### config.mk
export PLATFORM = ihp-sg13g2
export DESIGN_NAME = uart_rx_frame
export DESIGN_NICKNAME = d
export VERILOG_FILES = /design/src/rtl/uart_frm_pkg.sv /design/src/rtl/uart_frm_buf.sv /design/src/rtl/uart_rx_frame.sv
export SDC_FILE = /design/constraint.sdc
export NUM_CORES = 1
export LEC_CHECK = 0
export ABC_AREA = 1
export BUFFER_PORTS_ARGS = -buffer_cell sg13g2_buf_2
export CAP_MARGIN = 5
export CORE_UTILIZATION = 55
export DETAILED_ROUTE_END_ITERATION = 16
export GPL_TIMING_DRIVEN = 0
export HOLD_SLACK_MARGIN = 0.06
export PLACE_DENSITY = 0.87
export SLEW_MARGIN = 20
export SYNTH_ARGS = -nofsm -noshare
export SYNTH_HDL_FRONTEND = slang
export SYNTH_HIERARCHICAL = 1
export SYNTH_SLANG_ARGS = --single-unit
export TNS_END_PERCENT = 100
### constraint.sdc
create_clock -name clk_125m -period 2 [get_ports clk_125m]
set_input_delay 0.2 -clock clk_125m [delete_from_list [all_inputs] [get_ports clk_125m]]
set_output_delay 0.2 -clock clk_125m [all_outputs]
set_load 0.03 [all_outputs]
### src/rtl/uart_frm_pkg.sv
// Shared types and constants for the UART frame parser.
// States, error causes and the default start-of-frame byte.
package uart_frm_pkg;

  typedef enum logic [2:0] {
    ST_IDLE = 3'd0,
    ST_LEN  = 3'd1,
    ST_PAY  = 3'd2,
    ST_CHK  = 3'd3,
    ST_OUT  = 3'd4
  } state_t;

  typedef enum logic [1:0] {
    ERR_LEN  = 2'd0,
    ERR_CHK  = 2'd1,
    ERR_TMO  = 2'd2,
    ERR_DROP = 2'd3
  } err_t;

  localparam logic [7:0] SOF_DEF = 8'hA5;

  function automatic logic len_ok(
    input logic [7:0] l,
    input int         max_len
  );
    return (l != 8'd0) &&
           (32'(l) <= max_len);
  endfunction

endpackage

### src/rtl/uart_frm_buf.sv
// Payload buffer: register array, one sync write port,
// one async read port, no reset on the storage.
module uart_frm_buf
  import uart_frm_pkg::*;
#(
  parameter int DEPTH = 16,
  parameter int AW    = 4
) (
  input  logic          clk_125m,
  input  logic          we,
  input  logic [AW-1:0] wa,
  input  logic [7:0]    wd,
  input  logic [AW-1:0] ra,
  output logic [7:0]    rd
);

  logic [7:0] mem [DEPTH];

  always_ff @(posedge clk_125m) begin
    if (we) begin
      mem[wa] <= wd;
    end
  end

  assign rd = mem[ra];

endmodule

### src/rtl/uart_rx_frame.sv
// Frame parser behind the UART receiver: SOF, LEN,
// payload, CHK (xor); payload released once CHK passes.
module uart_rx_frame
  import uart_frm_pkg::*;
#(
  parameter int         MAX_LEN     = 16,
  parameter logic [7:0] SOF         = SOF_DEF,
  parameter int         TIMEOUT_CYC = 1_250_000
) (
  input  logic       clk_125m,
  input  logic       rst,
  input  logic [7:0] rx_data,
  input  logic       rx_vld,
  output logic [7:0] m_data,
  output logic       m_vld,
  output logic       m_last,
  input  logic       m_rdy,
  output logic       frm_ok,
  output logic       frm_err,
  output logic [1:0] err_code,
  output logic       busy
);

  localparam int LW = $clog2(MAX_LEN + 1);
  localparam int AW =
    (MAX_LEN > 1) ? $clog2(MAX_LEN) : 1;
  localparam int TW =
    (TIMEOUT_CYC > 1) ? $clog2(TIMEOUT_CYC) : 1;
  localparam logic [TW-1:0] TMO_MAX =
    TW'(TIMEOUT_CYC - 1);

  state_t        state;
  state_t        state_nx;
  logic [LW-1:0] len;
  logic [LW-1:0] wr_ptr;
  logic [LW-1:0] rd_ptr;
  logic [7:0]    acc;
  logic [TW-1:0] timer;
  logic [7:0]    rd_data;

  logic in_frm;
  logic tmo_hit;
  logic pay_end;
  logic at_last;
  logic xfer;
  logic buf_we;
  logic ok_nx;
  logic err_nx;
  err_t code_nx;

  assign in_frm  = (state == ST_LEN) ||
                   (state == ST_PAY) ||
                   (state == ST_CHK);
  assign tmo_hit = in_frm && !rx_vld &&
                   (timer == TMO_MAX);
  assign pay_end = (wr_ptr == len - LW'(1));
  assign at_last = (rd_ptr == len - LW'(1));
  assign xfer    = (state == ST_OUT) && m_rdy;
  assign buf_we  = (state == ST_PAY) && rx_vld;

  uart_frm_buf #(
    .DEPTH (MAX_LEN),
    .AW    (AW)
  ) u_buf (
    .clk_125m (clk_125m),
    .we       (buf_we),
    .wa       (wr_ptr[AW-1:0]),
    .wd       (rx_data),
    .ra       (rd_ptr[AW-1:0]),
    .rd       (rd_data)
  );

  always_ff @(posedge clk_125m or posedge rst) begin
    if (rst) begin
      state <= ST_IDLE;
    end else begin
      state <= state_nx;
    end
  end

  always_comb begin
    state_nx = state;
    ok_nx    = 1'b0;
    err_nx   = 1'b0;
    code_nx  = ERR_LEN;
    unique case (state)
      ST_IDLE: begin
        if (rx_vld && (rx_data == SOF)) begin
          state_nx = ST_LEN;
        end
      end
      ST_LEN: begin
        if (rx_vld) begin
          if (len_ok(rx_data, MAX_LEN)) begin
            state_nx = ST_PAY;
          end else begin
            err_nx   = 1'b1;
            code_nx  = ERR_LEN;
            state_nx = ST_IDLE;
          end
        end
      end
      ST_PAY: begin
        if (rx_vld && pay_end) begin
          state_nx = ST_CHK;
        end
      end
      ST_CHK: begin
        if (rx_vld) begin
          if (rx_data == acc) begin
            ok_nx    = 1'b1;
            state_nx = ST_OUT;
          end else begin
            err_nx   = 1'b1;
            code_nx  = ERR_CHK;
            state_nx = ST_IDLE;
          end
        end
      end
      ST_OUT: begin
        // Bytes arriving while draining are lost.
        if (rx_vld) begin
          err_nx  = 1'b1;
          code_nx = ERR_DROP;
        end
        if (xfer && at_last) begin
          state_nx = ST_IDLE;
        end
      end
      default: state_nx = ST_IDLE;
    endcase
    if (tmo_hit) begin
      err_nx   = 1'b1;
      code_nx  = ERR_TMO;
      state_nx = ST_IDLE;
    end
  end

  always_comb begin
    m_vld  = (state == ST_OUT);
    m_last = m_vld && at_last;
    m_data = m_vld ? rd_data : 8'h00;
    busy   = (state != ST_IDLE);
  end

  always_ff @(posedge clk_125m or posedge rst) begin
    if (rst) begin
      len      <= '0;
      wr_ptr   <= '0;
      rd_ptr   <= '0;
      acc      <= 8'h00;
      timer    <= '0;
      frm_ok   <= 1'b0;
      frm_err  <= 1'b0;
      err_code <= 2'd0;
    end else begin
      frm_ok  <= ok_nx;
      frm_err <= err_nx;
      if (err_nx) begin
        err_code <= code_nx;
      end
      if (!in_frm || rx_vld || tmo_hit) begin
        timer <= '0;
      end else begin
        timer <= timer + TW'(1);
      end
      if ((state == ST_LEN) && rx_vld &&
          len_ok(rx_data, MAX_LEN)) begin
        len    <= rx_data[LW-1:0];
        acc    <= rx_data;
        wr_ptr <= '0;
      end
      if (buf_we) begin
        acc    <= acc ^ rx_data;
        wr_ptr <= wr_ptr + LW'(1);
      end
      if ((state == ST_CHK) && rx_vld) begin
        rd_ptr <= '0;
      end
      if (xfer) begin
        rd_ptr <= rd_ptr + LW'(1);
      end
    end
  end

endmodule

### ihp-sg13g2_excerpts/config.mk
# Some lines of ihp-sg13g2/config.mk
# The design's config.mk overrides what is set with ?=.
export DONT_USE_CELLS += \
sg13g2_lgcp_1 \
sg13g2_sighold \
sg13g2_slgcp_1 \
sg13g2_dfrbp_2
export IO_PLACER_V ?= Metal2
export IO_PLACER_H ?= Metal3
export MIN_ROUTING_LAYER    ?= Metal2
export MAX_ROUTING_LAYER    ?= Metal5
### ihp-sg13g2_excerpts/tech.lef
# Some lines of ihp-sg13g2/lef/sg13g2_tech.lef
LAYER Metal2
  TYPE ROUTING ;
  DIRECTION VERTICAL ;
  PITCH 0.48 ;
  WIDTH 0.20 ;
END Metal2
LAYER Metal3
  TYPE ROUTING ;
  DIRECTION HORIZONTAL ;
  PITCH 0.42 ;
  WIDTH 0.20 ;
END Metal3
LAYER Metal4
  TYPE ROUTING ;
  DIRECTION VERTICAL ;
  PITCH 0.48 ;
  WIDTH 0.20 ;
END Metal4
LAYER Metal5
  TYPE ROUTING ;
  DIRECTION HORIZONTAL ;
  PITCH 0.42 ;
  WIDTH 0.20 ;
END Metal5
# Some lines of ihp-sg13g2/lef/sg13g2_stdcell.lef
SITE CoreSite
  CLASS CORE ;
  SIZE 0.48 BY 3.78 ;
END CoreSite
### ihp-sg13g2_excerpts/setRC.tcl
# Some lines of ihp-sg13g2/setRC.tcl
# kohm/um and pF/um, for estimates until the routed wires are extracted.
set_layer_rc -layer Metal2 -resistance 2.53519E-03 -capacitance 1.69121E-04
set_layer_rc -layer Metal3 -resistance 1.54329E-03 -capacitance 1.82832E-04
set_layer_rc -layer Metal4 -resistance 6.31424E-04 -capacitance 1.66454E-04
set_layer_rc -layer Metal5 -resistance 6.84051E-04 -capacitance 8.57431E-05
set_wire_rc -signal -resistance 2.07259E-03 -capacitance 1.73072E-04
set_wire_rc -clock -resistance 2.48603E-03 -capacitance 1.44812E-04
### ihp-sg13g2_excerpts/cells.lib
/* An excerpt, not the whole library; the values are those that the flow read. It holds, for a
   selection of cell families, the type with the most instances after synthesis of run 1. It also
   covers part of the worst setup path after layout of run 1. Some of that path's arcs have their
   delay table, in full. Other cells, attributes and tables are omitted. */
/* ihp-sg13g2/lib/sg13g2_stdcell_typ_1p20V_25C.lib */
library (sg13g2_stdcell_typ_1p20V_25C) {
  delay_model : table_lookup;
  capacitive_load_unit (1,pf);
  leakage_power_unit : "1pW";
  time_unit : "1ns";
  voltage_unit : "1V";
  nom_temperature : 25;
  nom_voltage : 1.2;
  operating_conditions (sg13g2_stdcell_typ_1p20V_25C) {
    process : 1;
    temperature : 25;
    voltage : 1.2;
  }
  lu_table_template (TIMING_DELAY_7x7ds1) {
    variable_1 : input_net_transition;
    variable_2 : total_output_net_capacitance;
  }
  cell (sg13g2_buf_4) {
    area : 14.5152;
    pin (X) {
      direction : "output";
      function : "A";
      max_capacitance : 1.2;
      timing () {
        related_pin : "A";
        timing_sense : positive_unate;
        timing_type : combinational;
        cell_fall (TIMING_DELAY_7x7ds1) {
          index_1 ("0.0186, 0.0966, 0.174, 0.3294, 0.6408, 1.263, 2.5074");
          index_2 ("0.001, 0.0936, 0.156, 0.2592, 0.432, 0.72, 1.2");
          values ( \
            "0.0624446, 0.126646, 0.162059, 0.219971, 0.3164, 0.47678, 0.744084", \
            "0.0998451, 0.165055, 0.200625, 0.258456, 0.354944, 0.515315, 0.782426", \
            "0.124525, 0.191821, 0.227359, 0.285247, 0.381483, 0.541902, 0.809068", \
            "0.159644, 0.231784, 0.267445, 0.325087, 0.421314, 0.581694, 0.848629", \
            "0.206049, 0.287523, 0.324136, 0.381138, 0.476863, 0.636349, 0.903047", \
            "0.260422, 0.356317, 0.393672, 0.451581, 0.546171, 0.704788, 0.970741", \
            "0.316414, 0.433542, 0.476436, 0.536923, 0.632485, 0.792146, 1.05667" \
          );
        }
      }
    }
    pin (A) {
      direction : "input";
      capacitance : 0.00370215;
    }
  }
  cell (sg13g2_dfrbpq_1) {
    area : 48.9888;
    cell_leakage_power : 510.516;
    pin (Q) {
      direction : "output";
      function : "IQ";
      max_capacitance : 0.3;
    }
    pin (CLK) {
      direction : "input";
      capacitance : 0.00276968;
    }
    pin (D) {
      direction : "input";
      capacitance : 0.00141962;
    }
    pin (RESET_B) {
      direction : "input";
      capacitance : 0.00508666;
    }
    ff (IQ,IQN) {
      clear : "RESET_B'";
      clocked_on : "CLK";
      next_state : "D";
    }
  }
  cell (sg13g2_inv_1) {
    area : 5.4432;
    cell_leakage_power : 63.0032;
    pin (Y) {
      direction : "output";
      function : "!(A)";
      max_capacitance : 0.3;
    }
    pin (A) {
      direction : "input";
      capacitance : 0.00286745;
    }
  }
  cell (sg13g2_nand2_1) {
    area : 7.2576;
    cell_leakage_power : 81.2456;
    pin (Y) {
      direction : "output";
      function : "!(A*B)";
      max_capacitance : 0.3;
    }
    pin (A) {
      direction : "input";
      capacitance : 0.00288593;
    }
    pin (B) {
      direction : "input";
      capacitance : 0.00297812;
    }
  }
  cell (sg13g2_nand4_1) {
    area : 10.8864;
    pin (Y) {
      direction : "output";
      function : "!(A*B*C*D)";
      max_capacitance : 0.3;
      timing () {
        related_pin : "A";
        timing_sense : negative_unate;
        timing_type : combinational;
        cell_fall (TIMING_DELAY_7x7ds1) {
          index_1 ("0.0186, 0.0966, 0.174, 0.3294, 0.6408, 1.263, 2.5074");
          index_2 ("0.001, 0.0234, 0.039, 0.0648, 0.108, 0.18, 0.3");
          values ( \
            "0.0571422, 0.23621, 0.358715, 0.560983, 0.899797, 1.46363, 2.40448", \
            "0.0832838, 0.269501, 0.392465, 0.595222, 0.934148, 1.49842, 2.43911", \
            "0.101703, 0.302745, 0.426483, 0.629321, 0.968394, 1.53301, 2.47339", \
            "0.128065, 0.362824, 0.492718, 0.69756, 1.03638, 1.60097, 2.54196", \
            "0.166688, 0.458366, 0.607765, 0.829731, 1.17673, 1.74079, 2.68016", \
            "0.222943, 0.598115, 0.783269, 1.04512, 1.43144, 2.02012, 2.9652", \
            "0.306275, 0.798252, 1.03454, 1.36326, 1.83016, 2.50546, 3.51282" \
          );
        }
      }
    }
    pin (A) {
      direction : "input";
      capacitance : 0.00287103;
    }
    pin (B) {
      direction : "input";
      capacitance : 0.00301034;
    }
    pin (C) {
      direction : "input";
      capacitance : 0.00302907;
    }
    pin (D) {
      direction : "input";
      capacitance : 0.00299934;
    }
  }
  cell (sg13g2_nor3_2) {
    area : 16.3296;
    pin (Y) {
      direction : "output";
      function : "!(A+B+C)";
      max_capacitance : 0.6;
      timing () {
        related_pin : "C";
        timing_sense : negative_unate;
        timing_type : combinational;
        cell_rise (TIMING_DELAY_7x7ds1) {
          index_1 ("0.0186, 0.0966, 0.174, 0.3294, 0.6408, 1.263, 2.5074");
          index_2 ("0.001, 0.0468, 0.078, 0.1296, 0.216, 0.36, 0.6");
          values ( \
            "0.0462979, 0.253526, 0.390759, 0.617562, 0.997037, 1.62928, 2.68308", \
            "0.0695274, 0.282839, 0.420789, 0.648393, 1.02916, 1.66096, 2.71514", \
            "0.0837911, 0.313448, 0.451341, 0.678827, 1.05892, 1.69223, 2.74592", \
            "0.103388, 0.372808, 0.514885, 0.74282, 1.1224, 1.75539, 2.80949", \
            "0.131708, 0.469908, 0.631673, 0.872589, 1.25616, 1.88833, 2.94145", \
            "0.171893, 0.606864, 0.806901, 1.08925, 1.50625, 2.1514, 3.20189", \
            "0.229713, 0.794729, 1.05377, 1.40776, 1.91268, 2.63493, 3.73142" \
          );
        }
      }
    }
    pin (A) {
      direction : "input";
      capacitance : 0.00575969;
    }
    pin (B) {
      direction : "input";
      capacitance : 0.0057518;
    }
    pin (C) {
      direction : "input";
      capacitance : 0.00557185;
    }
  }
  cell (sg13g2_o21ai_1) {
    area : 9.072;
    cell_leakage_power : 126.64;
    pin (Y) {
      direction : "output";
      function : "!((A1+A2)*B1)";
      max_capacitance : 0.3;
    }
    pin (A1) {
      direction : "input";
      capacitance : 0.00337155;
    }
    pin (A2) {
      direction : "input";
      capacitance : 0.0033406;
    }
    pin (B1) {
      direction : "input";
      capacitance : 0.00320963;
    }
  }
}
# Yosys cells after proc, flatten, opt, wreduce, memory -nomap -nowiden
# Memories as Yosys holds them, arrays and structs flattened.
# Index checks and enable logic that the tools add are counted.
# Widths: inputs -> output; s select.
word_totals:
  mem_bits_rw: 128
  ff_bits: 51
  wordCells: 88
  n_memories: 1
  inputBits: 12
  out_inout_bits: 15
mem_list:
  columns: ["memory", "depth", "word_bits", "read_ports", "rd_clocked_by_memory_dff", "write_ports", "line", "rtl"]
  rows:
  - ["u_buf.mem", 16, 8, 1, 0, 1, "uart_frm_buf.sv:17", "logic [7:0] mem [DEPTH];"]
op_classes:
  n_bitwise: 1
  n_eq_ne: 14
  n_mux: 34
  reduce_logical: 24
  order_cmp: 1
  addsub: 4
ops:
  columns: ["cell", "n"]
  rows:
  - ["$mux 8", 3]
  - ["$add 21x1->21 const B", 1]
  - ["$eq 21x21->1 const B", 1]
  - ["$mux 21", 1]
  - ["$mux 3", 7]
  - ["$mux 5", 4]
  - ["$pmux 3 s5", 1]
  - ["$mux 1", 13]
  - ["$logic_and 1x1->1", 12]
  - ["$add 5x1->5 const B", 2]
  - ["$eq 5x5->1", 2]
  - ["$ne 3x3->1 const B", 3]
  - ["$eq 8x8->1", 1]
  - ["$eq 8x8->1 const B", 1]
  - ["$le 8x5->1 const B", 1]
  - ["$reduce_bool 8->1", 1]
  - ["$xor 8x8->8", 1]
  - ["$eq 3x2->1 const B", 2]
  - ["$mux 2", 3]
  - ["$reduce_and 5->1", 1]
  - ["$sub 5x1->5 const B", 1]
  - ["$logic_or 1x1->1", 4]
  - ["$pmux 2 s2", 1]
  - ["$reduce_bool 2->1", 2]
  - ["8 further kinds", 9]

# Logic depth before layout (Yosys ltp)
# Gate-level depths: netlist of run 1.
logic_depth:
  depth_word: 7
  depth_mapped: 11
  ltp_nobuf: 11

# Modules after synthesis
# The synthesis of run 1 kept the hierarchy.
by_module_without_submodules:
  columns: ["module", "cells_per_inst", "seq_area_each_um2", "area_per_inst_um2", "instances"]
  rows:
  - ["uart_frm_buf", 779, 6270.6, 11784.5, 1]
  - ["uart_rx_frame", 334, 2498.4, 4898.9, 1]

# Worst setup path before layout of run 1
# OpenSTA, ideal clock, no wires.
synth_path:
  path_type: "register to register"
  start: "register timer[0]"
  end: "register timer[20]"
  t_required_ns: 1.881
  synth_period_minus_slack_ns: 1.619
  path_buffers: 0
  arrival_time_ns: 1.500
  stages_incl_launch_ff: 12
  setup_slack_ns: 0.381
  setup_time_ns: 0.119
  cell_sequence: "dfrbpq_1 -> nand2_2 -> nor3_2 -> nand4_1 -> nor3_2 -> nand4_1 -> nor3_2 -> nand3_1 -> nor3_2 -> nand2_2 -> nand2_2 -> nor2b_2"
synth_between:
  elab_chain_cells: 4
  word_cells_on_any_way: 5
  classes_between: "1 x add/sub; 1 x eq/ne; 1 x mux; 2 x reduce/logical"
synth_lines:
  columns: ["item", "line", "rtl"]
  rows:
  - ["start, declared", "uart_rx_frame.sv:38", "logic [TW-1:0] timer;"]
  - ["start signal, assigned", "uart_rx_frame.sv:165", "timer <= timer + TW'(1);"]
  - ["parallel branches: the longest is 3 deep, another holds $add 21x1->21", null, null]
  - ["$mux 21 *", "uart_rx_frame.sv:162", "if (!in_frm || rx_vld || tmo_hit) begin"]
# Every way passes the cells marked *.
# A chain may end at the register's enable or synchronous reset.

# Worst setup path in the final report of run 1
# Same ends and word-level chain as after synthesis.

# Use of the excerpt's cells after synthesis of run 1
synth_cell_usage:
  columns: ["cell", "n", "area_um2"]
  rows:
  - ["nand2_1", 250, 1814.4]
  - ["dfrbpq_1", 179, 8769.0]
  - ["o21ai_1", 136, 1233.8]
  - ["inv_1", 104, 566.1]
  - ["buf_4", 21, 304.8]
  - ["nor3_2", 6, 98.0]
  - ["nand4_1", 6, 65.3]
  - ["other types (23)", 411, 3832.0]
  - ["all cells", 1113, 16683.4]

# Worst setup path after layout of run 1, arc by arc
# Loads are pin plus wire capacitance. Wire resistance can move a delay away from a plain table lookup.
layout_path_start:
  path_type: "register to register"
  launch_clk_at_ns: 0.3755
layout_arcs:
  columns: ["cell", "arc", "edge_in_out", "input_wire_delay_ns", "input_transition_ns", "output_load_pF", "arc_delay_ns", "t_out_ns"]
  rows:
  - ["dfrbpq_1", "CLK -> Q", "rise -> rise", 0.0000, 0.0265, 0.0180, 0.2096, 0.5851]
  - ["nand2_2", "B -> Y", "rise -> fall", 0.0002, 0.0809, 0.0172, 0.0913, 0.6765]
  - ["nor3_2", "B -> Y", "fall -> rise", 0.0003, 0.0667, 0.0220, 0.1748, 0.8516]
  - ["nand4_1", "A -> Y", "rise -> fall", 0.0003, 0.1684, 0.0103, 0.1834, 1.0354]
  - ["nor3_2", "C -> Y", "fall -> rise", 0.0001, 0.1600, 0.0203, 0.1766, 1.2121]
  - ["nand4_1", "B -> Y", "rise -> fall", 0.0004, 0.1708, 0.0144, 0.2321, 1.4447]
  - ["nor3_2", "B -> Y", "fall -> rise", 0.0001, 0.1973, 0.0124, 0.1624, 1.6072]
  - ["nand3_1", "B -> Y", "rise -> fall", 0.0001, 0.1257, 0.0046, 0.1096, 1.7170]
  - ["buf_4", "A -> X", "fall -> fall", 0.0000, 0.0721, 0.0191, 0.1007, 1.8177]
  - ["nor3_2", "C -> Y", "fall -> rise", 0.0002, 0.0303, 0.0215, 0.1429, 1.9609]
  - ["nand2_2", "A -> Y", "rise -> fall", 0.0002, 0.1698, 0.0125, 0.0959, 2.0569]
  - ["nand2_2", "A -> Y", "fall -> rise", 0.0002, 0.0708, 0.0055, 0.0408, 2.0979]
  - ["nor2b_2", "B_N -> Y", "rise -> rise", 0.0001, 0.0312, 0.0035, 0.0921, 2.1901]
layout_capture:
  arrival_time_ns: 2.1901
  t_required_ns: 2.2581
  setup_slack_ns: 0.0680

==> impl_metrics.env, run 1 <==
export IMPL_die_area_sq_um=43800
export IMPL_area_growth_pct=23.1
export IMPL_r2r_start="timer[0]"
export IMPL_max_stage_delay_ps=230
export IMPL_critPathKind="reg -> reg"
export IMPL_fin_crit_sh_pct=96.6
export IMPL_numPortBuffers=26
export IMPL_fin_cells=1420
export IMPL_critical_path_most_common_cell="nor3_2"
export IMPL_path_max_fanout=4
export IMPL_hold_class="in -> reg"
export IMPL_grt_pass1_vias=8331
export IMPL_final_antenna_net_count=0
export IMPL_hp_start="rx_data[2]"
export IMPL_whs_path_depth=3
export IMPL_drv_fanout=1
export IMPL_start_util_pct=56.4
export IMPL_routabilityCongestion=0.490
export IMPL_finalInstanceArea_sq_um=20500
export IMPL_grt_max_degree=17
export IMPL_ir_drop_v=0.0272
export IMPL_dp_cells=1328
export IMPL_viasPerCell=6.13
export IMPL_report_power_total_mw=12.5
export IMPL_finalMaxSlewViolations=0
export IMPL_whs_endpoint="u_buf/mem[9][2]"
export IMPL_netlist_area_sq_um=16700
export IMPL_fin_ws_ps=68.0
export IMPL_r2r_cells=12
export IMPL_grt_pass1_wl_um=56600
export IMPL_clock_skew_ps=5.53
export IMPL_antenna_cells=0
export IMPL_drtIter0Drc=928
export IMPL_layout_common_cells="nand2_1 (250), dfrbpq_1 (176), o21ai_1 (136), tiehi (128), inv_1 (116)"
export IMPL_p_per_area_nw_per_um2=608
export IMPL_sw_frac_of_total_pct=26.0
export IMPL_dpl_worst_slack_ps=-30.6
export IMPL_cp_top_family="simple AND/OR/NAND/NOR gates"
export IMPL_fmax_mhz=518
export IMPL_comb_power_share_pct=24.9
export IMPL_drive_gt1_share_pct=13.0
export IMPL_synth_area_leaders="dfrbpq_1 (53%), nand2_1 (11%), o21ai_1 (7.4%), nand3_1 (5.3%), inv_1 (3.4%)"
export IMPL_crit_required_ps=2260
export IMPL_die_x_um=209
export IMPL_cts_root_buffer="buf_8"
export IMPL_clk_latency_ps=380
export IMPL_netlist_instances=1113
export IMPL_cts_reportedPaths_clkPinSlew_ps=30
export IMPL_crit_path_start_kind="flop"
export IMPL_p_int_mw=9.25
export IMPL_nWellTaps=0
export IMPL_drc_errors=0
export IMPL_ys_warn_count=4
export IMPL_die_y_um=209
export IMPL_clockBufferDepth=3
export IMPL_avgRoutedWirePerCell_um=26.8
export IMPL_grt_setup_unrepaired="true"
export IMPL_layout_min_cycle_time_ps=1930
export IMPL_grt_overflow_total=0
export IMPL_path_buf_inv=1
export IMPL_violations="max-fanout violations"
export IMPL_cts_num_sinks=179
export IMPL_end_kind="flop"
export IMPL_path_cells="nand2_2, nor3_2, nand4_1, nor3_2, nand4_1, nor3_2, nand3_1, buf_4, nor3_2, nand2_2, nand2_2, nor2b_2"
export IMPL_switchingPower_mw=3.25
export IMPL_p_seq_share_pct=46.6
export IMPL_yosysTopAreaCell="dfrbpq_1"
export IMPL_ys_flop_type="dfrbpq_1"
export IMPL_io_pins=27
export IMPL_worst_slew_pin_slew_ps=367
export IMPL_yosys_area_top_type_share_pct=52.6
export IMPL_finalSetupViolCount=0
export IMPL_vias=8699
export IMPL_drtPass1Iterations=5
export IMPL_core_sq_um=29600
export IMPL_worstPathArrival_ps=2190
export IMPL_p_clk_share_pct=28.5
export IMPL_synth_area_per_cell_sq_um=15.0
export IMPL_crit_slowest_cell="nand4_1"
export IMPL_max_slew_margin_rel_pct=85.4
export IMPL_timing_rr_end="timer[20]"
export IMPL_htreeDepth=5
export IMPL_cap_viol_max_count=0
export IMPL_grt_usage_pct=11.3
export IMPL_dp_hpwl_um=27200
export IMPL_status="finished, violations left"
export IMPL_finalHoldViolations=0
export IMPL_cts_buffers=49
export IMPL_cts_tree="done"
export IMPL_ys_types=30
export IMPL_routed_wl_um=38100
export IMPL_row_count=45
export IMPL_synth_seq_cells=179
export IMPL_layout_commonest_cell="nand2_1"
export IMPL_p_leak_nw=722
export IMPL_antenna_found_initial=0
export IMPL_ys_seq_area_share_pct=52.6
export IMPL_placed_area_sq_um=18300
export IMPL_layout_nets=1421
export IMPL_rrSetupSlack_ps=70
-- cell usage after synthesis, types with 14 or more instances --
cell	n
a21oi_1	44
buf_1	14
buf_2	15
buf_4	21
dfrbpq_1	179
inv_1	104
nand2_1	250
nand2_2	18
nand2b_1	53
nand3_1	97
nor2_1	77
nor2b_1	14
nor3_1	26
o21ai_1	136
-- power groups by stage --
stage | combinational [mW] | sequential (mW) | clock [mW]
2_1_floorplan | 1.75 | 5.80 | 0
3_3_place_gp | 2.38 | 5.84 | 0
3_5_place_dp | 2.63 | 5.85 | 0
4_1_cts | 2.83 | 5.81 | 3.56
5_1_grt | 3.33 | 5.85 | 3.73
6_report | 3.11 | 5.82 | 3.57
-- worst max-delay path by stage --
stage | slack (ps) | from | endpoint | cells past startpoint
finish | 70 | timer[0] | timer[20] | 12
global route | -100 | timer[0] | timer[20] | 12
CTS | 2 | rd_ptr[0] | m_data[1] | 11
detailed placement | -30 | state[2] | u_buf/mem[5][5] | 10
global placement | 130 | rx_data[2] | wr_ptr[4] | 10
floorplan | 380 | timer[0] | timer[20] | 11
-- repair_timing --
item,in CTS,in global routing
setup endpoints to repair,19,89
resized for setup,41,31
setup buffers,4,19
hold endpoints to repair,8,0
hold buffers,8,0
pin swaps,8,18
-- through the flow --
step / hold slack [ps] / TNS, ps / util [%]
3_5_place_dp: 279 / -137 / 61.9
5_1_grt: 103 / -183 / 69.5
4_1_cts: 98.1 / 0 / 68.3
6_report: 102 / 0 / 69.5
2_1_floorplan: 259 / 0 / -
3_3_place_gp: 270 / 0 / 60.4
-- per-layer routing --
metal	global-route usage, %	wire, um	up-vias
Metal1	-	-	4223
Metal2	27.2	17800	3944
Metal3	17.6	16300	514
Metal4	1.37	3720	18
Metal5	0.134	246	-
-- layout make-up --
class                   count  area (sq um)
repair buffers            119          1260
tie cells                 128           929
clock inverters            13          70.8
multi-input cells         770          6660
inverters                 108           611
flip-flops and latches    179          8770
clock buffers              49          1500
plain buffers              54           720
fillers                  1268          9020
-- sequential cells by signal, summed over array words and instances, names as in the netlist, 2 cells and up --
signal     count
u_buf/mem    128
rd_ptr         5
acc            8
len            5
err_code       2
timer         21
state          3
wr_ptr         5
-- worst register-to-register path, stage delays in order, from the launching register on --
cell and delay [ps]:
dfrbpq_1 210, nand2_2 90, nor3_2 180, nand4_1 180
nor3_2 180, nand4_1 230, nor3_2 160, nand3_1 110
buf_4 100, nor3_2 140, nand2_2 100, nand2_2 40
nor2b_2 90
-- cells by family (layout without fill, tap and decap cells) --
kind of cell	count (synthesis)	in the layout	synth area share, %
AND/OR/NAND/NOR	567	567	28.0
flip-flops	179	179	52.6
other	1	128	0.0435
AO/OA/AOI/OAI	183	183	10.0
buffers and inverters	163	343	7.59
XOR/XNOR	20	20	1.74
(Power assumes the default switching activity.)
==> run 2: changes to the inputs <==
--- a/config.mk
+++ b/config.mk
@@ -8,11 +8,13 @@
 export ABC_AREA = 1
 export BUFFER_PORTS_ARGS = -buffer_cell sg13g2_buf_2
 export CAP_MARGIN = 5
+export CORE_MARGIN = 20
 export CORE_UTILIZATION = 55
 export DETAILED_ROUTE_END_ITERATION = 16
 export GPL_TIMING_DRIVEN = 0
 export HOLD_SLACK_MARGIN = 0.06
-export PLACE_DENSITY = 0.87
+export MAX_ROUTING_LAYER = Metal4
+export PLACE_DENSITY_LB_ADDON = 0.12
 export SLEW_MARGIN = 20
 export SYNTH_ARGS = -nofsm -noshare
 export SYNTH_HDL_FRONTEND = slang
==> impl_metrics.env, run 2 (synthesized netlist as in run 1, its figures left out) <==
export IMPL_r2r_cells=12
export IMPL_max_stage_delay_ps=320
export IMPL_comb_power_share_pct=24.8
export IMPL_worstPathArrival_ps=1740
export IMPL_fmax_mhz=517
export IMPL_violations="max-fanout violations"
export IMPL_row_count=45
export IMPL_layout_min_cycle_time_ps=1940
export IMPL_p_seq_share_pct=46.5
export IMPL_holdWs_ps=138
export IMPL_p_clk_share_pct=28.6
export IMPL_htreeDepth=5
export IMPL_viasPerCell=5.72
export IMPL_clock_skew_ps=6.33
export IMPL_grt_usage_pct=15.3
export IMPL_grt_pass1_wl_um=56800
export IMPL_routed_wl_um=37300
export IMPL_drc_errors=0
export IMPL_path_max_fanout=8
export IMPL_cap_viol_max_count=0
export IMPL_crit_required_ps=1800
export IMPL_cts_reportedPaths_clkPinSlew_ps=30
export IMPL_layout_nets=1413
export IMPL_layout_commonest_cell="nand2_1"
export IMPL_clockBufferDepth=3
export IMPL_die_x_um=214
export IMPL_clk_latency_ps=370
export IMPL_reg_top3="u_buf/mem x128, timer x21, acc x8"
export IMPL_die_area_sq_um=45900
export IMPL_nWellTaps=0
export IMPL_crit_slowest_cell="dfrbpq_1"
export IMPL_area_growth_pct=23.1
export IMPL_antenna_cells=0
export IMPL_endpoint="m_data[5]"
export IMPL_register_area_sq_um=8770
export IMPL_grt_pass1_vias=8120
export IMPL_drive_gt1_share_pct=13.4
export IMPL_routabilityCongestion=0.580
export IMPL_drtIter0Drc=512
export IMPL_switchingPower_mw=3.22
export IMPL_cp_num_cells=8
export IMPL_r2r_start="timer[0]"
export IMPL_finalMaxSlewViolations=0
export IMPL_status="finished, violations left"
export IMPL_rrSetupSlack_ps=180
export IMPL_grt_max_degree=17
export IMPL_path_buf_inv=4
export IMPL_drv_fanout=1
export IMPL_max_slew_margin_rel_pct=82.7
export IMPL_final_antenna_net_count=0
export IMPL_dp_hpwl_um=27800
export IMPL_multi_input_area_sq_um=6670
export IMPL_cts_root_buffer="buf_8"
export IMPL_io_pins=27
export IMPL_finalHoldViolations=0
export IMPL_timing_rr_end="timer[20]"
export IMPL_drtPass1Iterations=4
export IMPL_p_int_mw=9.28
export IMPL_sw_frac_of_total_pct=25.7
export IMPL_placed_area_sq_um=18300
export IMPL_largest_reg_flops=128
export IMPL_fin_crit_sh_pct=96.8
export IMPL_worst_slew_pin_slew_ps=434
export IMPL_finalInstanceArea_sq_um=20500
export IMPL_antenna_found_initial=0
export IMPL_die_y_um=214
export IMPL_start_util_pct=56.4
export IMPL_finalSetupViolCount=0
export IMPL_p_per_area_nw_per_um2=609
export IMPL_crit_path_start_kind="flop"
export IMPL_path_cells="inv_1, buf_1, buf_1, nand3_1, nand3_1, nand2_1, nor2b_2, buf_2"
export IMPL_cts_tree="done"
export IMPL_hold_class="in -> reg"
export IMPL_vias=8078
export IMPL_report_power_total_mw=12.5
export IMPL_largest_register="u_buf/mem"
export IMPL_numPortBuffers=26
export IMPL_cts_num_sinks=179
export IMPL_critPathKind="reg -> out"
export IMPL_grt_overflow_total=0
export IMPL_avgRoutedWirePerCell_um=26.4
export IMPL_p_leak_nw=686
export IMPL_n_fill_cell=1463
export IMPL_ir_drop_v=0.0161
export IMPL_cp_top_family="buffers and inverters"
export IMPL_critPathLaunch="rd_ptr[1]"
export IMPL_layout_common_cells="nand2_1 (246), dfrbpq_1 (177), o21ai_1 (136), tiehi (128), inv_1 (116)"
export IMPL_cts_buffers=49
export IMPL_end_kind="output port"
export IMPL_core_sq_um=29600
==> run 2: cell count changes in the layout (fill, tap and decap cells not counted), moves of 4 or more <==
cell     previous run  this run
buf_2              36        41
buf_8              55        59
buf_1              75        62
nand2_2            18        22
buf_4              32        27
nand2_1           250       246
==> run 2: worst min-delay path by stage <==
stage / startpoint / slack [ps] / depth (start not counted) / endpoint
2_1_floorplan: timer[0] / 260 / 1 / timer[0]
3_3_place_gp: timer[0] / 270 / 1 / timer[0]
3_5_place_dp: timer[0] / 270 / 1 / timer[0]
4_1_cts: m_rdy / 110 / 4 / state[2]
5_1_grt: m_rdy / 120 / 4 / state[2]
6_report: m_rdy / 140 / 4 / state[2]
==> run 2: timing repair <==
action / CTS / global route
setup endpoints to repair: 75 / 118
pin swaps: 8 / 11
resized for setup: 40 / 37
endpoints found under the hold margin: 10 / 0
hold buffers: 9 / 0
setup buffers: 3 / 10
==> run 2: layout make-up <==
| type | count | area share, % |
|---|---|---|
| plain buffers | 54 | 3.57 |
| clock buffers | 49 | 7.33 |
| clock inverters | 13 | 0.345 |
| inverters | 108 | 2.98 |
| multi-input cells | 770 | 32.5 |
| flip-flops and latches | 179 | 42.7 |
| tie cells | 128 | 4.52 |
| repair buffers | 111 | 6.04 |
==> run 2: through the flow <==
stage                     setup slack [ps]  TNS (ps)  std cells  utilization [%]
final                                 64.5         0       1412             69.5
after global routing                 -6.28     -6.28       1412             69.5
after CTS                            -1.02     -1.02       1403             68.4
after detailed placement              -128     -2280       1329             61.9
after global placement                71.4         0       1266             60.4
after floorplan                        381         0       1240                -
==> run 2: worst reg2reg max path, stage delays in order, from the launching register on <==
cell and delay, ps:
dfrbpq_1 200, nand2_2 80, nor3_2 150, nand4_1 190
nor3_2 160, nand4_1 230, nor3_2 170, nand3_1 100
buf_2 100, nor3_2 130, nand2_2 80, nand2_2 30
nor2b_2 90
==> run 2: power by group through the flow <==
stage                     combinational, mW  sequential [mW]  clock, mW
after floorplan                        1.75             5.80          0
after global placement                 2.46             5.85          0
after detailed placement               2.65             5.84          0
after CTS                              2.82             5.81       3.60
after global routing                   3.35             5.85       3.77
final                                  3.11             5.82       3.58
==> run 2: routing by layer <==
metal,track usage [%],vias up,wire [um]
Metal5,-,-,0
Metal4,0.302,0,1910
Metal3,18.0,231,16900
Metal2,26.7,3656,18500
Metal1,-,4191,-
==> run 3: changes to the inputs <==
--- a/config.mk
+++ b/config.mk
@@ -9,7 +9,7 @@
 export BUFFER_PORTS_ARGS = -buffer_cell sg13g2_buf_2
 export CAP_MARGIN = 5
 export CORE_MARGIN = 20
-export CORE_UTILIZATION = 55
+export CORE_UTILIZATION = 35
 export DETAILED_ROUTE_END_ITERATION = 16
 export GPL_TIMING_DRIVEN = 0
 export HOLD_SLACK_MARGIN = 0.06
==> impl_metrics.env, run 3 (synthesized netlist as in run 1, its figures left out) <==
export IMPL_endpoint="m_data[5]"
export IMPL_reg_top3="u_buf/mem x128, timer x21, acc x8"
export IMPL_final_antenna_net_count=0
export IMPL_rrSetupSlack_ps=150
export IMPL_path_max_fanout=8
export IMPL_n_fill_cell=2906
export IMPL_layout_min_cycle_time_ps=1910
export IMPL_drtPass1Iterations=5
export IMPL_cts_num_sinks=179
export IMPL_grt_pass1_wl_um=60500
export IMPL_die_y_um=258
export IMPL_routed_wl_um=41100
export IMPL_fin_ws_ps=89.1
export IMPL_critPathLaunch="rd_ptr[2]"
export IMPL_numPortBuffers=26
export IMPL_drtIter0Drc=379
export IMPL_htreeDepth=5
export IMPL_p_per_area_nw_per_um2=610
export IMPL_antenna_found_initial=0
export IMPL_grt_pass1_vias=8249
export IMPL_finalMaxSlewViolations=0
export IMPL_layout_common_cells="nand2_1 (249), dfrbpq_1 (176), o21ai_1 (136), tiehi (128), inv_1 (116)"
export IMPL_finalInstanceArea_sq_um=20500
export IMPL_layout_nets=1419
export IMPL_status="finished, violations left"
export IMPL_end_kind="output port"
export IMPL_grt_usage_pct=11.4
export IMPL_fmax_mhz=523
export IMPL_max_slew_margin_rel_pct=83.7
export IMPL_fin_crit_sh_pct=95.5
export IMPL_viasPerCell=5.66
export IMPL_critPathKind="reg -> out"
export IMPL_routabilityCongestion=0.603
export IMPL_ir_drop_v=0.0175
export IMPL_clockBufferDepth=3
export IMPL_die_x_um=258
export IMPL_avgRoutedWirePerCell_um=29.0
export IMPL_dp_hpwl_um=31300
export IMPL_cts_buffers=49
export IMPL_drc_errors=0
export IMPL_clk_latency_ps=380
export IMPL_path_cells="buf_8, buf_16, buf_16, buf_16, o21ai_1, nand2_1, nand3_1, nand3_1, nand2_2, nor2b_2, buf_8"
export IMPL_cp_num_cells=11
export IMPL_p_leak_nw=1760
export IMPL_crit_slowest_cell="o21ai_1"
export IMPL_cts_root_buffer="buf_8"
export IMPL_vias=8021
export IMPL_grt_setup_unrepaired="true"
export IMPL_max_stage_delay_ps=270
export IMPL_critical_path_most_common_cell="buf_16"
export IMPL_crit_required_ps=1800
export IMPL_timing_rr_end="u_buf/mem[3][3]"
export IMPL_placed_area_sq_um=18300
export IMPL_drv_fanout=1
export IMPL_dpl_worst_slack_ps=-90.6
export IMPL_crit_path_start_kind="flop"
export IMPL_row_count=57
export IMPL_path_buf_inv=5
export IMPL_r2r_start="state[2]"
export IMPL_finalSetupViolCount=0
export IMPL_clock_skew_ps=9.42
export IMPL_core_sq_um=47000
export IMPL_cts_tree="done"
export IMPL_grt_overflow_total=0
export IMPL_worst_slew_pin_slew_ps=408
export IMPL_layout_commonest_cell="nand2_1"
export IMPL_antenna_cells=0
export IMPL_grt_max_degree=17
export IMPL_largest_reg_flops=128
export IMPL_finalHoldViolations=0
export IMPL_cp_top_family="simple AND/OR/NAND/NOR gates"
export IMPL_area_growth_pct=23.0
export IMPL_drive_gt1_share_pct=13.1
export IMPL_cts_reportedPaths_clkPinSlew_ps=30
export IMPL_cap_viol_max_count=0
export IMPL_worstPathArrival_ps=1710
export IMPL_start_util_pct=35.5
export IMPL_io_pins=27
export IMPL_whs_path_depth=3
export IMPL_die_area_sq_um=66700
export IMPL_largest_register="u_buf/mem"
export IMPL_nWellTaps=0
export IMPL_r2r_cells=11
export IMPL_hold_class="in -> reg"
export IMPL_violations="max-fanout violations"
export IMPL_hp_start="rx_data[2]"
## run 3: cell count changes in the layout (fill, tap and decap cells not counted), sizes merged
cell / delta
buf: +10
dlygate4sd3: -4
## run 3: repair_timing
| action | CTS | global route |
|---|---|---|
| hold buffers | 5 | 0 |
| pin swaps | 9 | 20 |
| cloned | 0 | 0 |
| gates resized for setup | 48 | 22 |
| setup buffers | 1 | 24 |
| endpoints found under the hold margin | 6 | 0 |
| setup endpoints to repair | 68 | 92 |
## run 3: worst register-to-register path, stage by stage (launching register included)
cell and delay [ps]:
dfrbpq_1 220, nor2_1 120, nand2_1 110, nor2_2 150, buf_1 130, buf_1 150, and3_1 140, buf_2 140
nand2_2 150, buf_4 130, buf_1 170, o21ai_1 130
## run 3: routing by layer
metal	routed length, um	GRT usage (%)
Metal5	0	-
Metal4	1130	0.210
Metal2	20500	19.0
Metal3	19500	14.3
## run 3: power breakdown
| group | switching (mW) | internal [mW] | total, mW |
|---|---|---|---|
| registers | 0.231 | 5.58 | 5.81 |
| logic | 1.81 | 1.29 | 3.10 |
| clock network | 1.21 | 2.39 | 3.60 |
| total | 3.25 | 9.27 | 12.5 |
## run 3: cell type report
cell class              instances  area (sq um)  share of cell area [%]
inverters                     108           611                    2.98
repair buffers                118          1300                    6.35
flip-flops and latches        179          8770                    42.7
plain buffers                  53           679                    3.31
multi-input cells             770          6660                    32.4
tie cells                     128           929                    4.53
clock buffers                  49          1500                    7.33
clock inverters                13          70.8                   0.345
## run 3: worst min-delay path by stage
stage / endpoint
final: u_buf/mem[9][2]
after global routing: u_buf/mem[13][6]
after CTS: u_buf/mem[5][0]
after detailed placement: timer[0]
after global placement: timer[0]
after floorplan: timer[0]
## run 3: per-stage QoR
step / total power, mW / hold slack, ps / setup TNS, ps / cells / util [%]
detailed placement: 8.56 / 276 / -1690 / 1328 / 39.0
global route: 13.1 / 67.1 / -60.2 / 1418 / 43.7
CTS: 12.4 / 64.1 / 0 / 1396 / 42.9
finish: 12.5 / 76.1 / 0 / 1418 / 43.7
global placement: 8.42 / 272 / 0 / 1266 / 38.0
floorplan: 7.55 / 259 / 0 / 1240 / -
